This design was run with a modified .lib file in place of the original IHP SG13G2 PDK's. Gate delays, capacitances and power were changed (see the excerpt below), so these are not the results of the original IHP SG13G2. The PDK's .lef, .gds and wire RC files are unchanged.

### config.mk
export PLATFORM = ihp-sg13g2
export DESIGN_NAME = sbus_tx
export DESIGN_NICKNAME = d
export VERILOG_FILES = /design/src/rtl/sbus_pkg.sv /design/src/rtl/sbus_uart_tx.sv /design/src/rtl/sbus_tx.sv
export SDC_FILE = /design/constraint.sdc
export NUM_CORES = 1
export LEC_CHECK = 0
export BUFFER_PORTS_ARGS = -buffer_cell sg13g2_buf_2
export CAP_MARGIN = 10
export CORE_ASPECT_RATIO = 0.7
export CORE_UTILIZATION = 62
export DETAILED_ROUTE_END_ITERATION = 7
export GPL_TIMING_DRIVEN = 0
export HOLD_SLACK_MARGIN = 0.1
export LIB_FILES = /design/modified/sg13g2_stdcell_typ_1p20V_25C.lib
export PLACE_DENSITY = 0.88
export SYNTH_ARGS = -nofsm -noshare
export SYNTH_HDL_FRONTEND = slang
export SYNTH_SLANG_ARGS = --single-unit
### constraint.sdc
create_clock -name clk -period 6.16 [get_ports clk]
set_input_delay 0.308 -clock clk [delete_from_list [all_inputs] [get_ports clk]]
set_output_delay 0.308 -clock clk [all_outputs]
set_load 0.1 [all_outputs]
### src/rtl/sbus_pkg.sv
// ============================================================================
// Module   : sbus_pkg
// Purpose  : Shared S.Bus frame constants, FSM state type and byte map helper.
// Revision : 1.0  initial release
// ============================================================================
`default_nettype none

package sbus_pkg;

    localparam logic [7:0] SBUS_HEADER      = 8'h0F;
    localparam logic [7:0] SBUS_FOOTER      = 8'h00;
    localparam int         SBUS_FRAME_BYTES = 25;
    localparam int         SBUS_CH_BITS     = 11;
    localparam int         SBUS_NUM_CH      = 16;
    localparam int         SBUS_DATA_BITS   = 8;
    localparam int         SBUS_STOP_BITS   = 2;
    localparam int         SBUS_CH_W        = SBUS_NUM_CH * SBUS_CH_BITS;

    typedef enum logic [1:0] {
        ST_IDLE = 2'd0,
        ST_SEND = 2'd1,
        ST_GAP  = 2'd2
    } sbus_state_e;

    // Byte k of the frame; channel bytes are the packed channel vector read LSB first.
    function automatic logic [7:0] sbus_frame_byte(
        input logic [4:0]           idx,
        input logic [SBUS_CH_W-1:0] ch,
        input logic [3:0]           fl
    );
        logic [SBUS_CH_W-1:0] sh;
        logic [7:0]           b;
        sh = ch >> {idx - 5'd1, 3'b000};
        if (idx == 5'd0) begin
            b = SBUS_HEADER;
        end else if (idx <= 5'd22) begin
            b = sh[7:0];
        end else if (idx == 5'd23) begin
            b = {4'b0000, fl};
        end else begin
            b = SBUS_FOOTER;
        end
        return b;
    endfunction

endpackage

`default_nettype wire

### src/rtl/sbus_uart_tx.sv
// ============================================================================
// Module   : sbus_uart_tx
// Purpose  : 8E2 byte serialiser; takes the next byte on its last stop-bit cycle.
// Revision : 1.0  initial release
// ============================================================================
`default_nettype none

module sbus_uart_tx #(
    parameter int CYCLES_PER_BIT = 500
) (
    input  logic       clk,
    input  logic       reset,
    input  logic       byte_valid,
    output logic       byte_ready,
    input  logic [7:0] byte_data,
    output logic       txd
);

    localparam int              CW         = (CYCLES_PER_BIT > 1) ? $clog2(CYCLES_PER_BIT) : 1;
    localparam logic [CW-1:0]   c_CNT_MAX  = CW'(CYCLES_PER_BIT - 1);
    localparam logic [3:0]      c_LAST_BIT = 4'd11;

    logic          active_q, active_d;
    logic [3:0]    bit_q, bit_d;
    logic [CW-1:0] cnt_q, cnt_d;
    logic [11:0]   sh_q, sh_d;

    logic w_bit_end;
    logic w_last;
    logic w_load;

    assign w_bit_end  = active_q && (cnt_q == c_CNT_MAX);
    assign w_last     = w_bit_end && (bit_q == c_LAST_BIT);
    assign byte_ready = !active_q || w_last;
    assign w_load     = byte_valid && byte_ready;
    assign txd        = active_q ? sh_q[0] : 1'b1;

    // Shift register holds {stop, stop, parity, data[7:0], start}, sent LSB first.
    always_comb begin
        active_d = active_q;
        bit_d    = bit_q;
        cnt_d    = cnt_q;
        sh_d     = sh_q;
        if (w_load) begin
            active_d = 1'b1;
            bit_d    = 4'd0;
            cnt_d    = '0;
            sh_d     = {2'b11, ^byte_data, byte_data, 1'b0};
        end else if (active_q) begin
            if (w_bit_end) begin
                cnt_d = '0;
                sh_d  = {1'b1, sh_q[11:1]};
                if (w_last) begin
                    active_d = 1'b0;
                end else begin
                    bit_d = bit_q + 4'd1;
                end
            end else begin
                cnt_d = cnt_q + 1'b1;
            end
        end
    end

    always_ff @(posedge clk) begin
        if (reset) begin
            active_q <= 1'b0;
            bit_q    <= 4'd0;
            cnt_q    <= '0;
            sh_q     <= '1;
        end else begin
            active_q <= active_d;
            bit_q    <= bit_d;
            cnt_q    <= cnt_d;
            sh_q     <= sh_d;
        end
    end

endmodule

`default_nettype wire

### src/rtl/sbus_tx.sv
// ============================================================================
// Module   : sbus_tx
// Purpose  : S.Bus frame encoder/transmitter (25-byte frame, 8E2, inter-frame gap).
//            Define SBUS_TX_INVERT_EN for native inverted S.Bus line polarity.
// Revision : 1.0  initial release
// ============================================================================
`default_nettype none

module sbus_tx
    import sbus_pkg::*;
#(
    parameter int CLK_HZ   = 50000000,
    parameter int BIT_RATE = 100000,
    parameter int GAP_BITS = 20
) (
    input  logic                 clk,
    input  logic                 reset,
    input  logic                 frame_valid,
    output logic                 frame_ready,
    input  logic [SBUS_CH_W-1:0] ch_data,
    input  logic [3:0]           flags,
    output logic                 busy,
    output logic                 frame_done,
    output logic                 sbus_txd
);

    localparam int            CYCLES_PER_BIT = CLK_HZ / BIT_RATE;
    localparam int            c_GAP_CYC      = GAP_BITS * CYCLES_PER_BIT;
    localparam int            GW             = (c_GAP_CYC > 1) ? $clog2(c_GAP_CYC) : 1;
    localparam logic [GW-1:0] c_GAP_LOAD     = GW'((c_GAP_CYC > 0) ? (c_GAP_CYC - 1) : 0);
    localparam logic [4:0]    c_END_IDX      = 5'(SBUS_FRAME_BYTES);

`ifdef SBUS_TX_INVERT_EN
    localparam logic c_LINE_XOR = 1'b1;
`else
    localparam logic c_LINE_XOR = 1'b0;
`endif

    sbus_state_e          state_q, state_d;
    logic [4:0]           byte_idx_q, byte_idx_d;
    logic [GW-1:0]        gap_cnt_q, gap_cnt_d;
    logic [SBUS_CH_W-1:0] ch_q;
    logic [3:0]           flags_q;
    logic                 ready_q;
    logic                 end_q;
    logic                 done_q;
    logic                 txd_q;

    logic       w_accept;
    logic       w_byte_valid;
    logic       w_byte_ready;
    logic [7:0] w_byte_data;
    logic       w_frame_end;
    logic       w_uart_txd;

    assign w_accept     = frame_valid && ready_q;
    assign w_byte_valid = (state_q == ST_SEND) && (byte_idx_q < c_END_IDX);
    assign w_byte_data  = sbus_frame_byte(byte_idx_q, ch_q, flags_q);
    // All bytes handed over; the serialiser raising ready marks the footer's final cycle.
    assign w_frame_end  = (state_q == ST_SEND) && (byte_idx_q == c_END_IDX) && w_byte_ready;

    sbus_uart_tx #(
        .CYCLES_PER_BIT (CYCLES_PER_BIT)
    ) u_uart (
        .clk        (clk),
        .reset      (reset),
        .byte_valid (w_byte_valid),
        .byte_ready (w_byte_ready),
        .byte_data  (w_byte_data),
        .txd        (w_uart_txd)
    );

    always_comb begin
        state_d    = state_q;
        byte_idx_d = byte_idx_q;
        gap_cnt_d  = gap_cnt_q;
        case (state_q)
            ST_IDLE: begin
                if (w_accept) begin
                    state_d    = ST_SEND;
                    byte_idx_d = 5'd0;
                end
            end
            ST_SEND: begin
                if (w_byte_valid && w_byte_ready) begin
                    byte_idx_d = byte_idx_q + 5'd1;
                end else if (w_frame_end) begin
                    if (GAP_BITS == 0) begin
                        state_d = ST_IDLE;
                    end else begin
                        state_d   = ST_GAP;
                        gap_cnt_d = c_GAP_LOAD;
                    end
                end
            end
            ST_GAP: begin
                if (gap_cnt_q == '0) begin
                    state_d = ST_IDLE;
                end else begin
                    gap_cnt_d = gap_cnt_q - 1'b1;
                end
            end
            default: state_d = ST_IDLE;
        endcase
    end

    // Line register adds one cycle, so frame_done is delayed two stages to align with the line.
    always_ff @(posedge clk) begin
        if (reset) begin
            state_q    <= ST_IDLE;
            byte_idx_q <= 5'd0;
            gap_cnt_q  <= '0;
            ch_q       <= '0;
            flags_q    <= 4'd0;
            ready_q    <= 1'b0;
            end_q      <= 1'b0;
            done_q     <= 1'b0;
            txd_q      <= ~c_LINE_XOR;
        end else begin
            state_q    <= state_d;
            byte_idx_q <= byte_idx_d;
            gap_cnt_q  <= gap_cnt_d;
            ready_q    <= (state_d == ST_IDLE);
            end_q      <= w_frame_end;
            done_q     <= end_q;
            txd_q      <= w_uart_txd ^ c_LINE_XOR;
            if (w_accept) begin
                ch_q    <= ch_data;
                flags_q <= flags;
            end
        end
    end

    assign frame_ready = ready_q;
    assign busy        = (state_q != ST_IDLE);
    assign frame_done  = done_q;
    assign sbus_txd    = txd_q;

endmodule

`default_nettype wire

### ihp-sg13g2_excerpts/config.mk
# From ihp-sg13g2/config.mk (excerpt)
# A value set with ?= is a default, which the design's own settings replace.
export DONT_USE_CELLS += \
sg13g2_lgcp_1 \
sg13g2_sighold \
sg13g2_slgcp_1 \
sg13g2_dfrbp_2
export IO_PLACER_V ?= Metal2
export IO_PLACER_H ?= Metal3
export CORE_MARGIN ?= 17.5
export PLACE_DENSITY ?= 0.65
export MIN_ROUTING_LAYER    ?= Metal2
export MAX_ROUTING_LAYER    ?= Metal5
### ihp-sg13g2_excerpts/tech.lef
# From ihp-sg13g2/lef/sg13g2_tech.lef (excerpt)
LAYER Metal1
  TYPE ROUTING ;
  DIRECTION HORIZONTAL ;
  PITCH 0.42 ;
  WIDTH 0.16 ;
END Metal1
LAYER Metal2
  TYPE ROUTING ;
  DIRECTION VERTICAL ;
  PITCH 0.48 ;
  WIDTH 0.20 ;
END Metal2
LAYER Metal3
  TYPE ROUTING ;
  DIRECTION HORIZONTAL ;
  PITCH 0.42 ;
  WIDTH 0.20 ;
END Metal3
LAYER Metal4
  TYPE ROUTING ;
  DIRECTION VERTICAL ;
  PITCH 0.48 ;
  WIDTH 0.20 ;
END Metal4
LAYER Metal5
  TYPE ROUTING ;
  DIRECTION HORIZONTAL ;
  PITCH 0.42 ;
  WIDTH 0.20 ;
END Metal5
# From ihp-sg13g2/lef/sg13g2_stdcell.lef (excerpt)
SITE CoreSite
  CLASS CORE ;
  SIZE 0.48 BY 3.78 ;
END CoreSite
### ihp-sg13g2_excerpts/setRC.tcl
# From ihp-sg13g2/setRC.tcl (excerpt)
# kohm/um and pF/um, for estimates until the routed wires are extracted.
set_layer_rc -layer Metal2 -resistance 2.53519E-03 -capacitance 1.69121E-04
set_layer_rc -layer Metal3 -resistance 1.54329E-03 -capacitance 1.82832E-04
set_layer_rc -layer Metal4 -resistance 6.31424E-04 -capacitance 1.66454E-04
set_layer_rc -layer Metal5 -resistance 6.84051E-04 -capacitance 8.57431E-05
set_wire_rc -signal -resistance 2.07259E-03 -capacitance 1.73072E-04
set_wire_rc -clock -resistance 2.48603E-03 -capacitance 1.44812E-04
### ihp-sg13g2_excerpts/modified/cells.lib
/* modified .lib: these are not the original PDK's values */
/* Excerpt of the modified library that the flow read. It holds, for a selection of cell families,
   the type with the most total area after synthesis of run 1. Some cells of the worst setup path
   after layout of run 1 are included. Delay tables are given for some arcs of that path, cut to the
   rows and columns near its slews and loads. Of an arc's conditions, only those that set its delay
   on the path are kept. The other tables are samples, cut to their first index points. Other cells,
   attributes and tables are omitted. */
/* /design/modified/sg13g2_stdcell_typ_1p20V_25C.lib (modified) */
library (sg13g2_stdcell_typ_1p20V_25C) {
  delay_model : table_lookup;
  capacitive_load_unit (1,pf);
  leakage_power_unit : "1pW";
  time_unit : "1ns";
  voltage_unit : "1V";
  input_threshold_pct_fall : 50;
  input_threshold_pct_rise : 50;
  nom_voltage : 1.2;
  output_threshold_pct_fall : 50;
  output_threshold_pct_rise : 50;
  slew_lower_threshold_pct_fall : 20;
  slew_lower_threshold_pct_rise : 20;
  slew_upper_threshold_pct_fall : 80;
  slew_upper_threshold_pct_rise : 80;
  power_lut_template (POWER_7x7ds1) {
    variable_1 : input_transition_time;
    variable_2 : total_output_net_capacitance;
  }
  lu_table_template (TIMING_DELAY_7x7ds1) {
    variable_1 : input_net_transition;
    variable_2 : total_output_net_capacitance;
  }
  power_lut_template (passive_POWER_7x1ds1) {
    variable_1 : input_transition_time;
  }
  cell (sg13g2_a21oi_1) {
    area : 9.072;
    cell_leakage_power : 87.0025;
    pin (Y) {
      direction : "output";
      function : "!((A1*A2)+B1)";
      timing () {
        related_pin : "B1";
        timing_sense : negative_unate;
        timing_type : combinational;
        when : "(A1 * !A2)";
        cell_fall (TIMING_DELAY_7x7ds1) {
          index_1 ("0.0186, 0.0966, 0.174");
          index_2 ("0.001, 0.0234");
          values ( \
            "0.0307203, 0.102607", \
            "0.0607869, 0.166322", \
            "0.0767865, 0.213926" \
          );
        }
      }
      internal_power () {
        related_pin : "B1";
        rise_power (POWER_7x7ds1) {
          index_1 ("0.0186, 0.0966, 0.174");
          index_2 ("0.001, 0.0234");
          values ( \
            "0.00149925, 0.00179838", \
            "0.00145951, 0.00163201", \
            "0.00156246, 0.00158083" \
          );
        }
      }
    }
    pin (A1) {
      direction : "input";
      capacitance : 0.00298378;
      rise_capacitance : 0.00295606;
      fall_capacitance : 0.0030115;
    }
    pin (A2) {
      direction : "input";
      capacitance : 0.003019;
      rise_capacitance : 0.00306486;
      fall_capacitance : 0.00297313;
    }
    pin (B1) {
      direction : "input";
      capacitance : 0.00284951;
      rise_capacitance : 0.00291931;
      fall_capacitance : 0.00277971;
    }
  }
  cell (sg13g2_a221oi_1) {
    area : 14.5152;
    pin (Y) {
      direction : "output";
      function : "!((A1*A2)+(B1*B2)+C1)";
      timing () {
        related_pin : "A2";
        timing_sense : negative_unate;
        timing_type : combinational;
        when : "(A1 * !B1 * !B2 * !C1)";
        cell_fall (TIMING_DELAY_7x7ds1) {
          index_1 ("0.3294, 0.6408");
          index_2 ("0.001, 0.0234");
          values ( \
            "0.203903, 0.389497", \
            "0.274257, 0.513165" \
          );
        }
      }
    }
    pin (A1) {
      direction : "input";
      capacitance : 0.00293688;
      rise_capacitance : 0.00291184;
      fall_capacitance : 0.00296193;
    }
    pin (A2) {
      direction : "input";
      capacitance : 0.00297245;
      rise_capacitance : 0.00302025;
      fall_capacitance : 0.00292465;
    }
    pin (B1) {
      direction : "input";
      capacitance : 0.00289528;
      rise_capacitance : 0.00288705;
      fall_capacitance : 0.00290352;
    }
    pin (B2) {
      direction : "input";
      capacitance : 0.00299038;
      rise_capacitance : 0.0030544;
      fall_capacitance : 0.00292638;
    }
    pin (C1) {
      direction : "input";
      capacitance : 0.00282734;
      rise_capacitance : 0.00290404;
      fall_capacitance : 0.00275065;
    }
  }
  cell (sg13g2_and2_1) {
    area : 9.072;
    cell_leakage_power : 81.1899;
    pin (X) {
      direction : "output";
      function : "(A*B)";
      timing () {
        related_pin : "A";
        timing_sense : positive_unate;
        timing_type : combinational;
        cell_rise (TIMING_DELAY_7x7ds1) {
          index_1 ("0.0186, 0.0966");
          index_2 ("0.001, 0.0234, 0.039");
          values ( \
            "0.0702754, 0.143187, 0.189512", \
            "0.104396, 0.17834, 0.224584" \
          );
        }
      }
    }
    pin (A) {
      direction : "input";
      capacitance : 0.00185607;
      rise_capacitance : 0.00185739;
      fall_capacitance : 0.00185474;
    }
    pin (B) {
      direction : "input";
      capacitance : 0.00185137;
      rise_capacitance : 0.00189033;
      fall_capacitance : 0.0018124;
    }
  }
  cell (sg13g2_buf_1) {
    area : 7.2576;
    cell_leakage_power : 137.896;
    pin (X) {
      direction : "output";
      function : "A";
    }
    pin (A) {
      direction : "input";
      capacitance : 0.00169754;
      rise_capacitance : 0.00171955;
      fall_capacitance : 0.00167554;
    }
  }
  cell (sg13g2_buf_4) {
    area : 14.5152;
    pin (X) {
      direction : "output";
      function : "A";
      timing () {
        related_pin : "A";
        timing_sense : positive_unate;
        timing_type : combinational;
        cell_rise (TIMING_DELAY_7x7ds1) {
          index_1 ("0.0186, 0.0966");
          index_2 ("0.001, 0.0936, 0.156");
          values ( \
            "0.0907043, 0.187484, 0.243832", \
            "0.144079, 0.242373, 0.298428" \
          );
        }
      }
    }
    pin (A) {
      direction : "input";
      capacitance : 0.00277661;
      rise_capacitance : 0.0028944;
      fall_capacitance : 0.00265883;
    }
  }
  cell (sg13g2_dfrbpq_1) {
    area : 48.9888;
    cell_leakage_power : 510.516;
    pin (Q) {
      direction : "output";
      function : "IQ";
      timing () {
        related_pin : "CLK";
        timing_sense : non_unate;
        timing_type : rising_edge;
        cell_rise (TIMING_DELAY_7x7ds1) {
          index_1 ("0.0186, 0.0966");
          index_2 ("0.001, 0.0234");
          values ( \
            "0.198516, 0.281376", \
            "0.246231, 0.329822" \
          );
        }
      }
    }
    pin (CLK) {
      direction : "input";
      capacitance : 0.00213265;
      rise_capacitance : 0.0022864;
      fall_capacitance : 0.00195328;
      internal_power () {
        rise_power (passive_POWER_7x1ds1) {
          index_1 ("0.0186, 0.0966, 0.174");
          values ( \
            "0.0104945, 0.0101275, 0.0101526" \
          );
        }
      }
    }
    pin (D) {
      direction : "input";
      capacitance : 0.00109311;
      rise_capacitance : 0.00108534;
      fall_capacitance : 0.00110088;
    }
    pin (RESET_B) {
      direction : "input";
      capacitance : 0.00391673;
      rise_capacitance : 0.00392437;
      fall_capacitance : 0.00391035;
    }
    ff (IQ,IQN) {
      clear : "RESET_B'";
      clocked_on : "CLK";
      next_state : "D";
    }
  }
  cell (sg13g2_inv_1) {
    area : 5.4432;
    cell_leakage_power : 51.0326;
    pin (Y) {
      direction : "output";
      function : "!(A)";
    }
    pin (A) {
      direction : "input";
      capacitance : 0.00232263;
      rise_capacitance : 0.00236455;
      fall_capacitance : 0.00228073;
    }
  }
  cell (sg13g2_inv_2) {
    area : 7.2576;
    pin (Y) {
      direction : "output";
      function : "!(A)";
      timing () {
        related_pin : "A";
        timing_sense : negative_unate;
        timing_type : combinational;
        cell_fall (TIMING_DELAY_7x7ds1) {
          index_1 ("0.3294, 0.6408");
          index_2 ("0.001, 0.0468, 0.078");
          values ( \
            "0.065798, 0.246289, 0.315996", \
            "0.0839316, 0.337672, 0.43235" \
          );
        }
      }
    }
    pin (A) {
      direction : "input";
      capacitance : 0.00459665;
      rise_capacitance : 0.00467888;
      fall_capacitance : 0.00451441;
    }
  }
  cell (sg13g2_mux2_1) {
    area : 18.144;
    cell_leakage_power : 155.194;
    pin (X) {
      direction : "output";
      function : "(!S*A0)+(S*A1)";
      timing () {
        related_pin : "A0";
        timing_sense : positive_unate;
        timing_type : combinational;
        cell_rise (TIMING_DELAY_7x7ds1) {
          index_1 ("0.0186, 0.0966");
          index_2 ("0.001, 0.0234");
          values ( \
            "0.116644, 0.220909", \
            "0.169077, 0.273834" \
          );
        }
      }
    }
    pin (A0) {
      direction : "input";
      capacitance : 0.00269713;
      rise_capacitance : 0.00273832;
      fall_capacitance : 0.00265594;
    }
    pin (A1) {
      direction : "input";
      capacitance : 0.00279807;
      rise_capacitance : 0.00283909;
      fall_capacitance : 0.00275705;
    }
    pin (S) {
      direction : "input";
      capacitance : 0.0048988;
      rise_capacitance : 0.00494369;
      fall_capacitance : 0.00485391;
    }
  }
  cell (sg13g2_nand2_1) {
    area : 7.2576;
    cell_leakage_power : 69.8712;
    pin (Y) {
      direction : "output";
      function : "!(A*B)";
      internal_power () {
        related_pin : "B";
        rise_power (POWER_7x7ds1) {
          index_1 ("0.0186, 0.0966");
          index_2 ("0.001, 0.0234, 0.039");
          values ( \
            "0.0013427, 0.00144426, 0.00142727", \
            "0.0012377, 0.00135056, 0.00135414" \
          );
        }
      }
    }
    pin (A) {
      direction : "input";
      capacitance : 0.00285707;
      rise_capacitance : 0.00289836;
      fall_capacitance : 0.00281578;
    }
    pin (B) {
      direction : "input";
      capacitance : 0.00294834;
      rise_capacitance : 0.00306507;
      fall_capacitance : 0.0028316;
    }
  }
  cell (sg13g2_nand3_1) {
    area : 9.072;
    pin (Y) {
      direction : "output";
      function : "!(A*B*C)";
      timing () {
        related_pin : "B";
        timing_sense : negative_unate;
        timing_type : combinational;
        cell_rise (TIMING_DELAY_7x7ds1) {
          index_1 ("0.0966, 0.174, 0.3294");
          index_2 ("0.001, 0.0234");
          values ( \
            "0.0701678, 0.1678", \
            "0.0887203, 0.210828", \
            "0.113041, 0.278381" \
          );
        }
      }
    }
    pin (A) {
      direction : "input";
      capacitance : 0.00285097;
      rise_capacitance : 0.00288658;
      fall_capacitance : 0.00281536;
    }
    pin (B) {
      direction : "input";
      capacitance : 0.0029794;
      rise_capacitance : 0.00308376;
      fall_capacitance : 0.00287503;
    }
    pin (C) {
      direction : "input";
      capacitance : 0.00294938;
      rise_capacitance : 0.00306925;
      fall_capacitance : 0.00282951;
    }
  }
  cell (sg13g2_nor2_1) {
    area : 7.2576;
    cell_leakage_power : 71.3142;
    pin (Y) {
      direction : "output";
      function : "!(A+B)";
      timing () {
        related_pin : "A";
        timing_sense : negative_unate;
        timing_type : combinational;
        cell_rise (TIMING_DELAY_7x7ds1) {
          index_1 ("0.0186, 0.0966");
          index_2 ("0.001, 0.0234");
          values ( \
            "0.049918, 0.205771", \
            "0.0780766, 0.242808" \
          );
        }
      }
    }
    pin (A) {
      direction : "input";
      capacitance : 0.00228051;
      rise_capacitance : 0.00225914;
      fall_capacitance : 0.00230189;
    }
    pin (B) {
      direction : "input";
      capacitance : 0.00218929;
      rise_capacitance : 0.00224458;
      fall_capacitance : 0.00213401;
    }
  }
  cell (sg13g2_o21ai_1) {
    area : 9.072;
    cell_leakage_power : 110.177;
    pin (Y) {
      direction : "output";
      function : "!((A1+A2)*B1)";
      timing () {
        related_pin : "A1";
        timing_sense : negative_unate;
        timing_type : combinational;
        cell_rise (TIMING_DELAY_7x7ds1) {
          index_1 ("0.0186, 0.0966, 0.174");
          index_2 ("0.001, 0.0234");
          values ( \
            "0.0554784, 0.18561", \
            "0.0791391, 0.212507", \
            "0.0945237, 0.235525" \
          );
        }
      }
    }
    pin (A1) {
      direction : "input";
      capacitance : 0.0028321;
      rise_capacitance : 0.00290991;
      fall_capacitance : 0.00275429;
    }
    pin (A2) {
      direction : "input";
      capacitance : 0.0028061;
      rise_capacitance : 0.00296313;
      fall_capacitance : 0.00264907;
    }
    pin (B1) {
      direction : "input";
      capacitance : 0.00269609;
      rise_capacitance : 0.00277168;
      fall_capacitance : 0.0026205;
    }
  }
  cell (sg13g2_or2_1) {
    area : 9.072;
    cell_leakage_power : 129.831;
    pin (X) {
      direction : "output";
      function : "(A+B)";
      timing () {
        related_pin : "A";
        timing_sense : positive_unate;
        timing_type : combinational;
        cell_rise (TIMING_DELAY_7x7ds1) {
          index_1 ("0.0186, 0.0966");
          index_2 ("0.001, 0.0234, 0.039");
          values ( \
            "0.0552394, 0.119894, 0.162459", \
            "0.0916598, 0.156827, 0.199444" \
          );
        }
      }
    }
    pin (A) {
      direction : "input";
      capacitance : 0.00237;
      rise_capacitance : 0.00236093;
      fall_capacitance : 0.00237906;
    }
    pin (B) {
      direction : "input";
      capacitance : 0.00220524;
      rise_capacitance : 0.002255;
      fall_capacitance : 0.00215546;
    }
  }
  cell (sg13g2_tiehi) {
    area : 7.2576;
    cell_leakage_power : 64.4534;
    pin (L_HI) {
      direction : "output";
      function : "1";
    }
  }
  cell (sg13g2_xnor2_1) {
    area : 14.5152;
    cell_leakage_power : 194.767;
    pin (Y) {
      direction : "output";
      function : "!(A^B)";
    }
    pin (A) {
      direction : "input";
      capacitance : 0.00427256;
      rise_capacitance : 0.00429778;
      fall_capacitance : 0.00424734;
    }
    pin (B) {
      direction : "input";
      capacitance : 0.00386712;
      rise_capacitance : 0.0038833;
      fall_capacitance : 0.00385093;
    }
  }
  cell (sg13g2_xor2_1) {
    area : 14.5152;
    pin (X) {
      direction : "output";
      function : "(A^B)";
      timing () {
        related_pin : "A";
        timing_sense : positive_unate;
        timing_type : combinational;
        when : "!B";
        cell_fall (TIMING_DELAY_7x7ds1) {
          index_1 ("0.0966, 0.174, 0.3294");
          index_2 ("0.001, 0.0234");
          values ( \
            "0.151557, 0.232868", \
            "0.17683, 0.260394", \
            "0.212541, 0.300803" \
          );
        }
      }
    }
    pin (A) {
      direction : "input";
      capacitance : 0.00436641;
      rise_capacitance : 0.00441837;
      fall_capacitance : 0.00431443;
    }
    pin (B) {
      direction : "input";
      capacitance : 0.00390306;
      rise_capacitance : 0.00396475;
      fall_capacitance : 0.00384138;
    }
  }
}
# results with the modified .lib
Yosys cells after proc, flatten, opt, wreduce, memory -nomap -nowiden. Index checks and enable logic that the tools add are counted.

Register bits: 229. Input port bits: 183. Output and inout port bits: 4. Logic and storage cells: 82.

$add $sub $neg: 5. $lt $le $gt $ge: 2. Equality and inequality tests: 11. Shifts and indexed selects: 1. Multiplexer cells: 23. Bitwise logic cells: 2. Reductions and logical operators: 25.

Operators with widths (number): >> shifter 176 x 8 -> 8 bit (1); two-way mux 14 bit (3); two-way mux 10 bit (3); one-hot mux 14 bit (2 select lines) (1); two-way mux 8 bit (2); logical NOT 14 bit (1); subtractor 14 x 1 -> 14 bit, second input constant (1); equality test 5 bit, second input constant (2); two-way mux 5 bit (2); one-hot mux 5 bit (2 select lines) (1); nonzero test 2 bit (5); adder 9 x 1 -> 9 bit, second input constant (1); equality test 9 bit, second input constant (1); two-way mux 9 bit (1); two-way mux 2 bit (4); inequality test 2 bit, second input constant (4); XOR reduction 8 bit (1); logical AND 1 bit (7); one-hot mux 2 bit (3 select lines) (1); AND reduction 3 bit (2); adder 5 x 1 -> 5 bit, second input constant (1); less-or-equal comparator 5 bit, second input constant (1); logical NOT 5 bit (1); less-than comparator 5 bit, second input constant (1); 15 further kinds (21).

Longest topological paths before layout. Gate-level depths: netlist of run 1.

Word-level depth: 9. Mapped depth: 14. Mapped depth without buffers: 10.

Modules after synthesis. Synthesis of run 1 repeated with hierarchy kept, for this count alone.

Cells, all modules: 1320. Area total of the unflattened synthesis: 21654.0 um^2.

Modules (own cells, without submodules): sbus_tx (instances 1, cells an instance 1173, area each 19201.3 um^2, sequential area each 10042.7 um^2); sbus_uart_tx (instances 1, cells an instance 147, area each 2452.7 um^2, sequential area each 1175.7 um^2).

Least setup slack after synthesis of run 1. Ideal clock, no wire load.

Path kind: register to register. Start point: register u_uart.active_q. End point: register gap_cnt_q[1]. Library setup time: 0.187 ns. Arrival time: 1.923 ns. Data required time: 5.973 ns. Setup slack: 4.050 ns. Stages on the path, launching flop included: 14. Buffers on the path: 4. Period minus slack after synthesis: 2.110 ns. Cells stage by stage: dfrbpq_1 > buf_8 > and3_1 > buf_8 > and4_1 > buf_8 > nand4_1 > a21oi_2 > nand2_2 > nor4_2 > or2_1 > buf_4 > nand2_1 > a221oi_1.

Word-level cells in the longest chain between the ends: 6. Elaborated cells between the ends (all ways): 9. Classes of those cells: 2 x eq/ne; 7 x reduce/logical.

Ends and longest elaborated chain: from (decl) (RTL line sbus_uart_tx.sv:23) `logic active_q, active_d;`; from (signal assigned) (RTL line sbus_uart_tx.sv:71) `active_q <= active_d;`; logical AND 1 bit (RTL line sbus_uart_tx.sv:32) `assign w_bit_end = active_q && (cnt_q == c_CNT_MAX);`; logical AND 1 bit (RTL line sbus_uart_tx.sv:33) `assign w_last = w_bit_end && (bit_q == c_LAST_BIT);`; logical OR 1 bit * (RTL line sbus_uart_tx.sv:34) `assign byte_ready = !active_q || w_last;`; logical AND 1 bit, on equally long branches (RTL line sbus_tx.sv:85, sbus_tx.sv:60); inequality test 2 bit (no source line); AND reduction 4 bit (no source line) *; to (signal assigned) (RTL line sbus_tx.sv:122) `gap_cnt_q <= gap_cnt_d;`; to (decl) (RTL line sbus_tx.sv:41) `logic [GW-1:0] gap_cnt_q, gap_cnt_d;`.

Every way passes the cells marked *; elsewhere a longest branch is shown, timed or not. A chain may end at the register's enable or synchronous reset.

Worst setup path in the final report of run 1.
Start point: register byte_idx_q[0]. End point: register u_uart.sh_q[9].

Word-level cells in the longest chain between the ends: 6. Elaborated cells between the ends (all ways): 16. Classes of those cells: 1 x add/sub; 2 x order compare; 1 x eq/ne; 1 x shift; 4 x mux; 7 x reduce/logical.

Ends and longest elaborated chain: from (decl) (RTL line sbus_tx.sv:40) `logic [4:0] byte_idx_q, byte_idx_d;`; from (signal assigned) (RTL line sbus_tx.sv:121) `byte_idx_q <= byte_idx_d;`; subtractor 5 x 1 -> 5 bit / equality test 5 bit (equally long branches) (RTL line sbus_pkg.sv:33, sbus_pkg.sv:38); >> shifter 176 x 8 -> 8 bit / two-way mux 4 bit (equally long branches) (RTL line sbus_pkg.sv:33, sbus_pkg.sv:38); two-way mux 8 bit (RTL line sbus_pkg.sv:36) `end else if (idx <= 5'd22) begin`; two-way mux 8 bit (RTL line sbus_pkg.sv:34) `if (idx == 5'd0) begin`; XOR reduction 8 bit (RTL line sbus_uart_tx.sv:48) `sh_d = {2'b11, ^byte_data, byte_data, 1'b0};`; two-way mux 10 bit (RTL line sbus_uart_tx.sv:44) `if (w_load) begin`; to (signal assigned) (RTL line sbus_uart_tx.sv:69) `sh_q <= '1;`; to (signal assigned) (RTL line sbus_uart_tx.sv:74) `sh_q <= sh_d;`; to (decl) (RTL line sbus_uart_tx.sv:26) `logic [11:0] sh_q, sh_d;`.

Parallel ways exist; a longest one is shown, timed or not.

Cells and area after synthesis of run 1, for the excerpt's cell types.
Instances and area: dfrbpq_1 (number 229, total area 11218.4 um^2); nand2_1 (number 401, total area 2910.3 um^2); a21oi_1 (number 218, total area 1977.7 um^2); buf_1 (number 91, total area 660.4 um^2); mux2_1 (number 30, total area 544.3 um^2); o21ai_1 (number 55, total area 499.0 um^2); a221oi_1 (number 30, total area 435.5 um^2); nor2_1 (number 59, total area 428.2 um^2); xnor2_1 (number 11, total area 159.7 um^2); and2_1 (number 15, total area 136.1 um^2); xor2_1 (number 9, total area 130.6 um^2); nand3_1 (number 14, total area 127.0 um^2); inv_1 (number 19, total area 103.4 um^2); or2_1 (number 9, total area 81.6 um^2); buf_4 (number 4, total area 58.1 um^2); inv_2 (number 1, total area 7.3 um^2); tiehi (number 1, total area 7.3 um^2); types not in the excerpt (20) (number 159, total area 1996.7 um^2); total (number 1355, total area 21481.6 um^2).

Worst setup path after layout of run 1, arc by arc. Loads are pin plus wire capacitance. Wire resistance can move a delay away from a plain table lookup.

Path kind: register to register. Launch clock arrival: 0.3508 ns.

Arcs: dfrbpq_1 (timing arc CLK -> Q, edges rise -> rise, wire delay to the input 0.0000 ns, input transition 0.0311 ns, load 0.0043 pF, cell delay 0.2182 ns, output arrival 0.5690 ns); buf_4 (timing arc A -> X, edges rise -> rise, wire delay to the input 0.0000 ns, input transition 0.0366 ns, load 0.0130 pF, cell delay 0.1156 ns, output arrival 0.6846 ns); buf_1 (timing arc A -> X, edges rise -> rise, wire delay to the input 0.0000 ns, input transition 0.0392 ns, load 0.0687 pF, cell delay 0.3199 ns, output arrival 1.0045 ns); buf_8 (timing arc A -> X, edges rise -> rise, wire delay to the input 0.0018 ns, input transition 0.3627 ns, load 0.0337 pF, cell delay 0.2217 ns, output arrival 1.2279 ns); buf_1 (timing arc A -> X, edges rise -> rise, wire delay to the input 0.0005 ns, input transition 0.0567 ns, load 0.0861 pF, cell delay 0.3913 ns, output arrival 1.6197 ns); inv_2 (timing arc A -> Y, edges rise -> fall, wire delay to the input 0.0012 ns, input transition 0.4520 ns, load 0.0134 pF, cell delay 0.1294 ns, output arrival 1.7502 ns); buf_1 (timing arc A -> X, edges fall -> fall, wire delay to the input 0.0000 ns, input transition 0.1023 ns, load 0.0452 pF, cell delay 0.2455 ns, output arrival 1.9958 ns); buf_2 (timing arc A -> X, edges fall -> fall, wire delay to the input 0.0006 ns, input transition 0.1853 ns, load 0.0242 pF, cell delay 0.2001 ns, output arrival 2.1965 ns); buf_1 (timing arc A -> X, edges fall -> fall, wire delay to the input 0.0002 ns, input transition 0.0680 ns, load 0.0495 pF, cell delay 0.2402 ns, output arrival 2.4369 ns); a221oi_1 (timing arc B2 -> Y, edges fall -> rise, wire delay to the input 0.0003 ns, input transition 0.2018 ns, load 0.0162 pF, cell delay 0.4225 ns, output arrival 2.8598 ns); a221oi_1 (timing arc A2 -> Y, edges rise -> fall, wire delay to the input 0.0004 ns, input transition 0.3694 ns, load 0.0038 pF, cell delay 0.2365 ns, output arrival 3.0966 ns); a221oi_1 (timing arc C1 -> Y, edges fall -> rise, wire delay to the input 0.0000 ns, input transition 0.1586 ns, load 0.0035 pF, cell delay 0.1731 ns, output arrival 3.2698 ns); a21oi_1 (timing arc B1 -> Y, edges rise -> fall, wire delay to the input 0.0000 ns, input transition 0.1646 ns, load 0.0203 pF, cell delay 0.1892 ns, output arrival 3.4590 ns); xor2_1 (timing arc A -> X, edges fall -> fall, wire delay to the input 0.0004 ns, input transition 0.2027 ns, load 0.0107 pF, cell delay 0.2200 ns, output arrival 3.6794 ns); nand3_1 (timing arc B -> Y, edges fall -> rise, wire delay to the input 0.0002 ns, input transition 0.1412 ns, load 0.0056 pF, cell delay 0.1041 ns, output arrival 3.7836 ns); nand4_1 (timing arc D -> Y, edges rise -> fall, wire delay to the input 0.0001 ns, input transition 0.0757 ns, load 0.0060 pF, cell delay 0.1748 ns, output arrival 3.9584 ns); a21oi_1 (timing arc B1 -> Y, edges fall -> rise, wire delay to the input 0.0001 ns, input transition 0.1294 ns, load 0.0034 pF, cell delay 0.1305 ns, output arrival 4.0891 ns).

Arrival time: 4.0891 ns. Data required time: 6.3366 ns. Setup slack: 2.2475 ns.

# results with the modified .lib
==> results of run 1 <==
[logic make-up (layout without fill, tap and decap cells)]
kind of cell | Yosys count | after routing
muxes | 40 | 40
buffers and inverters | 141 | 469
xor gates and xnor gates | 20 | 20
AOI/OAI and AO/OA | 334 | 334
and+or+nand+nor | 590 | 590
DFF | 229 | 229
other | 1 | 229
[sequential cells by signal (all words and copies together), names as in the netlist]
register / flops
ch_q: 176
gap_cnt_q: 14
u_uart.sh_q: 10
u_uart.cnt_q: 9
byte_idx_q: 5
flags_q: 4
u_uart.bit_q: 4
state_q: 2
end_q: 1
frame_done: 1
frame_ready: 1
sbus_txd: 1
u_uart.active_q: 1
[Yosys cell counts (5+ instances only)]
cell type / instances / area share (%)
sg13g2_xnor2_1: 11 / 0.74
sg13g2_nor2b_1: 17 / 0.72
sg13g2_nand2b_1: 23 / 0.97
sg13g2_nand2_1: 401 / 14
sg13g2_dfrbpq_1: 229 / 52
sg13g2_a21o_1: 6 / 0.35
sg13g2_or2_1: 9 / 0.38
sg13g2_nand4_1: 14 / 0.71
sg13g2_inv_1: 19 / 0.48
sg13g2_nor2_1: 59 / 2.0
sg13g2_a22oi_1: 24 / 1.2
sg13g2_a21oi_1: 218 / 9.2
sg13g2_o21ai_1: 55 / 2.3
sg13g2_buf_8: 5 / 0.55
sg13g2_buf_1: 91 / 3.1
sg13g2_mux4_1: 10 / 1.8
sg13g2_nor3_1: 18 / 0.76
sg13g2_a221oi_1: 30 / 2.0
sg13g2_nand3_1: 14 / 0.59
sg13g2_xor2_1: 9 / 0.61
sg13g2_and2_1: 15 / 0.63
sg13g2_mux2_1: 30 / 2.5
sg13g2_buf_2: 21 / 0.89
[through the flow]
step	total power, W	hold slack [ns]	cell area [µm²]
2_1_floorplan	0.00212	0.308	23100
3_3_place_gp	0.00221	0.324	24800
3_5_place_dp	0.00224	0.328	25500
4_1_cts	0.00336	0.155	27200
5_1_grt	0.00345	0.148	27200
6_report	0.00338	0.176	27200
[layer usage]
layer   track usage (%)  routed length (µm)  vias to the layer above
Metal1                -                   -                     5666
Metal2             35.1               26400                     5329
Metal3             24.8               25600                      682
Metal4            0.936                4180                      100
Metal5            0.640                1240                        -
[report_power, final]
group | total (W) | internal [W] | switching, W
sequential | 0.00200 | 0.00198 | 0.0000277
combinational | 0.000229 | 0.0000782 | 0.000151
clock | 0.00114 | 0.000765 | 0.000378
[worst min-delay path, cell delays in order]
cell and delay [ns]:
sg13g2_buf_2 0.07, sg13g2_nand2_1 0.04, sg13g2_a21oi_1 0.06
[worst paths after layout]
| kind | slack, ns | to | cells after the start | startpoint |
|---|---|---|---|---|
| max | 2.25 | u_uart.sh_q[9] | 16 | byte_idx_q[0] |
| min | 0.18 | ch_q[133] | 3 | ch_data[133] |
| max reg2reg | 2.25 | u_uart.sh_q[9] | 16 | byte_idx_q[0] |
| min reg2reg | 0.33 | frame_done | 1 | end_q |
[final cells by class]
class | count | area (µm²) | area share [%]
sequential | 229 | 11200 | 41.2
multi-input combinational | 984 | 9120 | 33.5
timing repair buffer | 286 | 2410 | 8.85
clock buffer | 42 | 1690 | 6.20
tie | 229 | 1660 | 6.10
buffer | 121 | 1030 | 3.77
inverter | 20 | 111 | 0.406
==> metrics.log, run 1 <==
INFO  metric yosys_warnings = 1
INFO  metric detail_route.wirelength = 57.4 mm
INFO  metric overflow = 0
INFO  metric cp_max_fo = 8
INFO  metric cellLeakagePower = 609 nW
INFO  metric drt-pass1-iter-count = 5
INFO  metric post_synth_mux_area_share = 4.31%
INFO  metric critical_path.n_buffers_inverters = 8
INFO  metric synth.yosys.seq_area_share = 52.2%
INFO  metric synth_comb_area_leader = simple AND/OR/NAND/NOR gates
INFO  metric syn_inst = 1355
INFO  metric drt_drc_violations_left = 0
INFO  metric fp.dieH = 191 µm
INFO  metric synth_top_flop_cell = sg13g2_dfrbpq_1
INFO  metric drive_above_1_share = 13.8%
INFO  metric drt.antenna.violating_nets = 0
INFO  metric global_placement_routability_congestion = 0.561
INFO  metric buffer_ports.inserted = 185
INFO  metric critical_path.startpoint_type = flop
INFO  metric cts_made_buffers = 38
INFO  metric fmax = 256 MHz
INFO  metric hold_path_class = in2reg
INFO  metric utilization = 81.2%
INFO  metric post_cts_hold_buffer_count = 0
INFO  metric finalSetupTns = 0 ns
INFO  metric timing_hold_violations_final = 0
INFO  metric period_needed = 3.91 ns
INFO  metric worst_clock_skew = 0.00974 ns
INFO  metric preCtsSetupSlack = 2.42 ns
INFO  metric post_cts.resized_instances = 0
INFO  metric avgViaCountPerCell = 6.16
INFO  metric final_cell_count_no_fill = 1911
INFO  metric drt_iter0_drc = 1145
INFO  metric wl_per_cell = 30.0 µm
INFO  metric fillCellCount = 1304
INFO  metric total_routing_usage_reported_by_global_routing = 15.1%
INFO  metric std_cell_rows = 40
INFO  metric max_slew.worst_pin.slew = 0.527 ns
INFO  metric clock_network_latency_to_the_later_pin_of_the_worst_skew_pair = 0.36 ns
INFO  metric cellPowerDensity = 124 mW/mm²
INFO  metric final_nets = 2092
INFO  metric number_of_register_bits_inferred_by_synthesis = 229
INFO  metric postCtsSetupRepairBufs = 0
INFO  metric cts.sink_count = 229
INFO  metric synth-xor-area-share = 1.35%
INFO  metric timing.critical_path.mode_cell = sg13g2_buf_1
INFO  metric antenna_violations_before_repair = 0
INFO  metric ir_worst_vdd = 0.00420 V
INFO  metric die_width = 257 µm
INFO  metric clk_pin_slew_worst_paths = 0.03 ns
INFO  metric syn-cell-area = 0.0215 mm²
INFO  metric tapcell.inserted = 0
INFO  metric slowest_stage = sg13g2_a221oi_1
INFO  metric setup_slack = 2.25 ns
INFO  metric critical_path_required = 6.34 ns
INFO  metric hpwl = 46.0 mm
INFO  metric syn_avg_cell_area = 15.9 µm²
INFO  metric area_growth = 26.8%
INFO  metric cp_slowest_stage_delay = 0.42 ns
INFO  metric max_cap_viol_count = 0
INFO  metric rsz0062_at_grt = false
INFO  metric grt_max_degree = 11
INFO  metric critical_path_class = reg2reg
INFO  metric initial_core_util = 64.1%
INFO  metric drv_fanout = 0
INFO  metric worstPathCellList = buf_4 > buf_1 > buf_8 > buf_1 > inv_2 > buf_1 > buf_2 > buf_1 > a221oi_1 > a221oi_1 > a221oi_1 > a21oi_1 > xor2_1 > nand3_1 > nand4_1 > a21oi_1
INFO  metric numPlacedInstances = 1864
INFO  metric root_buffer = sg13g2_buf_8
INFO  metric core_area = 0.0335 mm²
INFO  metric yosys.area_share.simple = 21.6%
INFO  metric total_via_count_after_detailed_routing = 11777
INFO  metric finalSetupViolations = 0
INFO  metric finalCritPeriodShare = 63.5%
INFO  metric layout.cells.most_common_list = sg13g2_nand2_1, sg13g2_dfrbpq_1, sg13g2_tiehi, sg13g2_a21oi_1, sg13g2_buf_2
INFO  metric first_pass_grt_wire_length = 85.3 mm
INFO  metric design.portCount = 187
INFO  metric mostFrequentLayoutCell = sg13g2_nand2_1
INFO  metric critPathTopFamily = buffers and inverters
INFO  metric die-area = 0.0491 mm²
INFO  metric status = completed
INFO  metric cts_tree = done
INFO  metric htreeDepth = 3
INFO  metric fraction_of_the_mapped_netlist_area_in_compound_gates = 15.2%
INFO  metric netlist_cell_types = 37
INFO  metric finalMaxSlewViolations = 0
INFO  metric first_global_vias = 11741
INFO  metric clock_tree.buffer_depth = 3
INFO  metric timing.max_slew.rel_slack = 79.0%
INFO  metric timing.critical_path.to_type = flop
INFO  metric total_inserted_antenna_cells = 0
INFO  metric data_arrival_time_of_the_critical_path = 4.09 ns
Power figures use the tool's default switching activity.
==> run 2: changes to the inputs <==
--- a/config.mk
+++ b/config.mk
@@ -8,12 +8,12 @@
 export BUFFER_PORTS_ARGS = -buffer_cell sg13g2_buf_2
 export CAP_MARGIN = 10
 export CORE_ASPECT_RATIO = 0.7
-export CORE_UTILIZATION = 62
+export CORE_UTILIZATION = 52
 export DETAILED_ROUTE_END_ITERATION = 7
 export GPL_TIMING_DRIVEN = 0
 export HOLD_SLACK_MARGIN = 0.1
 export LIB_FILES = /design/modified/sg13g2_stdcell_typ_1p20V_25C.lib
-export PLACE_DENSITY = 0.88
+export PLACE_DENSITY = 0.78
 export SYNTH_ARGS = -nofsm -noshare
 export SYNTH_HDL_FRONTEND = slang
 export SYNTH_SLANG_ARGS = --single-unit
==> constraint.sdc (replaced) <==
create_clock -name clk -period 3.2 [get_ports clk]
set_input_delay 0.16 -clock clk [delete_from_list [all_inputs] [get_ports clk]]
set_output_delay 0.16 -clock clk [all_outputs]
set_load 0.1 [all_outputs]
# results with the modified .lib
==> metrics.log, run 2 (synthesized netlist as in run 1, its figures left out) <==
INFO  metric avgViaCountPerCell = 6.06
INFO  metric detail_route.wirelength = 64.1 mm
INFO  metric wl_per_cell = 30.6 µm
INFO  metric total_via_count_after_detailed_routing = 12681
INFO  metric cts_made_buffers = 38
INFO  metric critical_path.n_buffers_inverters = 7
INFO  metric critPathLaunch = byte_idx_q[1]
INFO  metric data_arrival_time_of_the_critical_path = 3.31 ns
INFO  metric first_global_vias = 12663
INFO  metric drive_above_1_share = 13.5%
INFO  metric worst_setup_path_endpoint = u_uart.sh_q[9]
INFO  metric max_slew.worst_pin.slew = 0.504 ns
INFO  metric global_placement_routability_congestion = 0.561
INFO  metric status = completed
INFO  metric total_inserted_antenna_cells = 0
INFO  metric critical_path_required = 3.38 ns
INFO  metric worst_r2r_dst = u_uart.sh_q[9]
INFO  metric fillCellCount = 1652
INFO  metric wl_metal3 = 28.3 mm
INFO  metric cp_max_fo = 8
INFO  metric timing_hold_violations_final = 0
INFO  metric finalSetupViolations = 0
INFO  metric worst_clock_skew = 0.0118 ns
INFO  metric timing.critical_path.to_type = flop
INFO  metric final_cell_count_no_fill = 2092
INFO  metric critical_path_class = reg2reg
INFO  metric buffer_ports.inserted = 185
INFO  metric post_dp_cell_area = 0.0255 mm²
INFO  metric drt.antenna.violating_nets = 0
INFO  metric clk_pin_slew_worst_paths = 0.03 ns
INFO  metric timing.critical_path.mode_cell = sg13g2_buf_2
INFO  metric root_buffer = sg13g2_buf_8
INFO  metric grt_max_degree = 11
INFO  metric layout.cell_area.non_filler = 0.0303 mm²
INFO  metric initial_core_util = 53.3%
INFO  metric slowest_stage = sg13g2_mux2_1
INFO  metric hold_path_class = in2reg
INFO  metric multi_input_gate_area = 0.00915 mm²
INFO  metric die-area = 0.0570 mm²
INFO  metric area_growth = 41.0%
INFO  metric critical_path.startpoint_type = flop
INFO  metric r2r-start = byte_idx_q[1]
INFO  metric period_needed = 3.13 ns
INFO  metric r2r_cells = 15
INFO  metric finalMaxSlewViolations = 0
INFO  metric cellLeakagePower = 944 nW
INFO  metric fp.dieH = 205 µm
INFO  metric final_nets = 2273
INFO  metric hpwl = 45.9 mm
INFO  metric clock_tree.buffer_depth = 3
INFO  metric cts.sink_count = 229
INFO  metric drt_drc_violations_left = 0
INFO  metric numPlacedInstances = 1866
INFO  metric timing.max_slew.rel_slack = 79.9%
INFO  metric metal4_length = 5.23 mm
INFO  metric drv_fanout = 0
INFO  metric rsz0062_at_grt = false
INFO  metric largest_reg_flops = 176
INFO  metric regToRegSetupSlack = 0.07 ns
INFO  metric die_width = 278 µm
INFO  metric overflow = 0
INFO  metric core_area = 0.0403 mm²
INFO  metric max_cap_viol_count = 0
INFO  metric cellPowerDensity = 219 mW/mm²
INFO  metric mostFrequentLayoutCell = sg13g2_nand2_1
INFO  metric fmax = 320 MHz
INFO  metric tapcell.inserted = 0
INFO  metric cts_tree = done
INFO  metric drt-pass1-iter-count = 6
INFO  metric finalCritPeriodShare = 97.8%
INFO  metric total_routing_usage_reported_by_global_routing = 14.5%
INFO  metric drt-metal2-wl = 29.7 mm
INFO  metric layout.cells.most_common_list = sg13g2_nand2_1, sg13g2_dfrbpq_1, sg13g2_tiehi, sg13g2_a21oi_1, sg13g2_buf_2
INFO  metric antenna_violations_before_repair = 0
INFO  metric regArea = 0.0112 mm²
INFO  metric std_cell_rows = 44
INFO  metric drt_iter0_drc = 1233
INFO  metric worstPathCellList = buf_2 > buf_8 > buf_2 > buf_2 > buf_2 > buf_2 > buf_4 > mux2_1 > a22oi_1 > a21oi_2 > a21oi_2 > xor2_1 > nand3_1 > nand4_1 > a21oi_1
INFO  metric regMostFlops = ch_q
INFO  metric htreeDepth = 3
INFO  metric clock_network_latency_to_the_later_pin_of_the_worst_skew_pair = 0.36 ns
INFO  metric first_pass_grt_wire_length = 93.7 mm
INFO  metric ir_worst_vdd = 0.00752 V
INFO  metric registers_with_the_highest_flip_flop_counts = ch_q: 176 flops, gap_cnt_q: 14 flops, u_uart.sh_q: 10 flops
INFO  metric cp.depth = 15
INFO  metric design.portCount = 187
INFO  metric fin_hold_ws = 0.265 ns
INFO  metric critPathTopFamily = buffers and inverters
INFO  metric cp_slowest_stage_delay = 0.28 ns
-- run 2: through the flow --
| step | util [%] | total power, W | setup slack, ns | TNS, ns |
|---|---|---|---|---|
| 6_report | 75.1 | 0.00664 | 0.0708 | 0 |
| 5_1_grt | 75.1 | 0.00680 | 0.000588 | 0 |
| 4_1_cts | 74.9 | 0.00659 | 0.0118 | 0 |
| 3_5_place_dp | 63.3 | 0.00431 | -0.580 | -0.731 |
| 3_3_place_gp | 61.6 | 0.00427 | 0.376 | 0 |
| 2_1_floorplan | - | 0.00409 | 1.09 | 0 |
-- run 2: area by class of cell --
class	count	share of cell area [%]
plain buffers	121	3.41
clock buffers	42	5.57
inverters	20	0.365
multi-input cells	984	30.2
flip-flops and latches	229	37.0
tie cells	229	5.49
repair buffers	467	17.9
-- run 2: worst min-delay path by stage --
| stage | end | depth (start not counted) | slack, ns | from |
|---|---|---|---|---|
| 5_1_grt | end_q | 3 | 0.26 | reset |
| 3_3_place_gp | frame_done | 1 | 0.32 | end_q |
| 2_1_floorplan | ch_q[0] | 2 | 0.30 | ch_data[0] |
| 4_1_cts | end_q | 3 | 0.25 | reset |
| 3_5_place_dp | frame_done | 1 | 0.34 | end_q |
| 6_report | end_q | 3 | 0.27 | reset |
-- run 2: worst register-to-register path, stage delays in order (launching register included) --
cell             delay, ns
sg13g2_dfrbpq_1       0.22
sg13g2_buf_2          0.11
sg13g2_buf_8          0.11
sg13g2_buf_2          0.18
sg13g2_buf_2          0.16
sg13g2_buf_2          0.22
sg13g2_buf_2          0.22
sg13g2_buf_4          0.22
sg13g2_mux2_1         0.28
sg13g2_a22oi_1        0.22
sg13g2_a21oi_2        0.20
sg13g2_a21oi_2        0.21
sg13g2_xor2_1         0.16
sg13g2_nand3_1        0.09
sg13g2_nand4_1        0.21
sg13g2_a21oi_1        0.14
-- run 2: timing repair --
item,4_1_cts,5_1_grt
hold endpoints to repair,180,0
resized for setup,16,10
hold buffers,180,0
setup endpoints to repair,3,1
pin swaps,3,7
setup buffers,1,0
-- run 2: where the power goes --
part           switching, W  total (W)  internal [W]
registers         0.0000541    0.00386       0.00380
clock network      0.000740    0.00221       0.00147
logic              0.000315   0.000572      0.000256
-- run 2: per-layer routing --
metal,part of all wire (%),up-vias,GRT usage [%]
Metal5,1.3,-,0.0486
Metal4,8.2,98,1.17
Metal3,44,777,23.8
Metal2,46,5778,34.2
Metal1,-,6028,-
==> run 3: changes to the inputs <==
--- a/config.mk
+++ b/config.mk
@@ -14,6 +14,7 @@
 export HOLD_SLACK_MARGIN = 0.1
 export LIB_FILES = /design/modified/sg13g2_stdcell_typ_1p20V_25C.lib
 export PLACE_DENSITY = 0.78
+export RECOVER_POWER = 50
 export SYNTH_ARGS = -nofsm -noshare
 export SYNTH_HDL_FRONTEND = slang
 export SYNTH_SLANG_ARGS = --single-unit
# results with the modified .lib
==> metrics.log, run 3 (synthesized netlist as in run 1, its figures left out) <==
INFO  metric status = completed
INFO  metric grt_max_degree = 11
INFO  metric timing.critical_path.to_type = flop
INFO  metric cellLeakagePower = 945 nW
INFO  metric hpwl = 45.9 mm
INFO  metric mostFrequentLayoutCell = sg13g2_nand2_1
INFO  metric total_routing_usage_reported_by_global_routing = 14.5%
INFO  metric cts_tree = done
INFO  metric core_area = 0.0403 mm²
INFO  metric data_arrival_time_of_the_critical_path = 3.30 ns
INFO  metric drive_above_1_share = 13.1%
INFO  metric fmax = 321 MHz
INFO  metric wl_per_cell = 30.6 µm
INFO  metric clk_pin_slew_worst_paths = 0.03 ns
INFO  metric timing.hold.worst_path_depth = 3
INFO  metric fp.dieH = 205 µm
INFO  metric utilization = 75.0%
INFO  metric initial_core_util = 53.3%
INFO  metric die-area = 0.0570 mm²
INFO  metric hold_path_class = in2reg
INFO  metric finalSetupViolations = 0
INFO  metric finalMaxSlewViolations = 0
INFO  metric std_cell_rows = 44
INFO  metric layout.cells.most_common_list = sg13g2_nand2_1, sg13g2_dfrbpq_1, sg13g2_tiehi, sg13g2_a21oi_1, sg13g2_buf_2
INFO  metric regToRegSetupSlack = 0.08 ns
INFO  metric post_dp_cell_area = 0.0255 mm²
INFO  metric antenna_violations_before_repair = 0
INFO  metric cts_made_buffers = 38
INFO  metric drt_drc_violations_left = 0
INFO  metric design.portCount = 187
INFO  metric cp_max_fo = 8
INFO  metric registers_with_the_highest_flip_flop_counts = ch_q: 176 flops, gap_cnt_q: 14 flops, u_uart.sh_q: 10 flops
INFO  metric fin_hold_ws = 0.274 ns
INFO  metric global_placement_routability_congestion = 0.561
INFO  metric total_via_count_after_detailed_routing = 12695
INFO  metric r2r_cells = 15
INFO  metric r2r-start = byte_idx_q[1]
INFO  metric finalSetupTns = 0 ns
INFO  metric overflow = 0
INFO  metric timing_hold_violations_final = 0
INFO  metric critical_path_required = 3.38 ns
INFO  metric total_inserted_antenna_cells = 0
INFO  metric worst_clock_skew = 0.0108 ns
INFO  metric tapcell.inserted = 0
INFO  metric critical_path.startpoint_type = flop
INFO  metric worst_r2r_dst = u_uart.sh_q[9]
INFO  metric final_nets = 2273
INFO  metric drt.antenna.violating_nets = 0
INFO  metric area_growth = 40.8%
INFO  metric clock_network_latency_to_the_later_pin_of_the_worst_skew_pair = 0.36 ns
INFO  metric layout.cell_area.non_filler = 0.0303 mm²
INFO  metric first_pass_grt_wire_length = 93.7 mm
INFO  metric max_cap_viol_count = 0
INFO  metric hold_crit_endpoint = end_q
INFO  metric finalCritPeriodShare = 97.4%
INFO  metric timing.max_slew.rel_slack = 78.2%
INFO  metric critical_path_class = reg2reg
INFO  metric hold_path.startpoint = reset
INFO  metric detail_route.wirelength = 64.1 mm
INFO  metric design_power_total = 0.00664 W
INFO  metric drt-pass1-iter-count = 5
INFO  metric period_needed = 3.12 ns
INFO  metric avgViaCountPerCell = 6.07
INFO  metric buffer_ports.inserted = 185
INFO  metric rsz0062_at_grt = false
INFO  metric htreeDepth = 3
INFO  metric drt_iter0_drc = 1351
INFO  metric clock_tree.buffer_depth = 3
INFO  metric regMostFlops = ch_q
INFO  metric first_global_vias = 12663
INFO  metric cellPowerDensity = 219 mW/mm²
INFO  metric max_slew.worst_pin.slew = 0.545 ns
INFO  metric die_width = 278 µm
INFO  metric root_buffer = sg13g2_buf_8
INFO  metric ir_worst_vdd = 0.00757 V
INFO  metric largest_reg_flops = 176
INFO  metric cts.sink_count = 229
INFO  metric drv_fanout = 0
run 3: cell types whose count changed in the layout (fill, tap and decap cells not counted):
cell / delta
sg13g2_buf_1: +6
sg13g2_buf_2: -5
sg13g2_a21oi_1: +1
sg13g2_a21oi_2: -1
sg13g2_buf_8: -1
run 3: per-stage QoR:
stage	setup WS (ns)	std cells
CTS	0.0118	2089
finish	0.0839	2092
floorplan	1.09	1583
global route	0.000588	2092
global placement	0.376	1768
detailed placement	-0.580	1866
run 3: how the worst max path moves through the flow:
stage	endpoint	depth (start not counted)	from
2_1_floorplan	gap_cnt_q[1]	13	u_uart.active_q
3_3_place_gp	u_uart.sh_q[9]	11	byte_idx_q[1]
3_5_place_dp	u_uart.sh_q[9]	16	byte_idx_q[0]
4_1_cts	u_uart.sh_q[9]	16	byte_idx_q[0]
5_1_grt	u_uart.sh_q[9]	16	byte_idx_q[1]
6_report	u_uart.sh_q[9]	15	byte_idx_q[1]
run 3: what timing repair did:
item                                    4_1_cts  5_1_grt
resized for setup                            16       10
hold buffers                                180        0
endpoints found under the setup margin        3        1
hold endpoints to repair                    180        0
pin swaps                                     3        7
setup buffers                                 1        0
run 3: layer usage:
layer / up-vias / global-route usage (%) / wire (µm)
Metal2: 5803 / 34.2 / 29700
Metal3: 798 / 23.8 / 28300
Metal4: 72 / 1.17 / 5210
Metal1: 6022 / - / -
Metal5: - / 0.0486 / 803
run 3: cell type report:
type | instances | area [µm²]
inverters | 20 | 111
multi-input cells | 984 | 9150
repair buffers | 467 | 5420
plain buffers | 121 | 1010
flip-flops and latches | 229 | 11200
clock buffers | 42 | 1690
fillers | 1659 | 10100
tie cells | 229 | 1660
run 3: critical path, stage by stage (launching register included):
cell,delay [ns]
sg13g2_dfrbpq_1,0.22
sg13g2_buf_2,0.11
sg13g2_buf_8,0.11
sg13g2_buf_2,0.18
sg13g2_buf_2,0.15
sg13g2_buf_2,0.23
sg13g2_buf_2,0.22
sg13g2_buf_4,0.22
sg13g2_mux2_1,0.29
sg13g2_a22oi_1,0.22
sg13g2_a21oi_2,0.19
sg13g2_a21oi_2,0.20
sg13g2_xor2_1,0.16
sg13g2_nand3_1,0.09
sg13g2_nand4_1,0.20
sg13g2_a21oi_1,0.14
run 3: power by group:
part           switching, W  total, W  internal, W
sequential        0.0000542   0.00386      0.00380
combinational      0.000314  0.000569     0.000255
clock              0.000737   0.00221      0.00147
total               0.00111   0.00664      0.00553
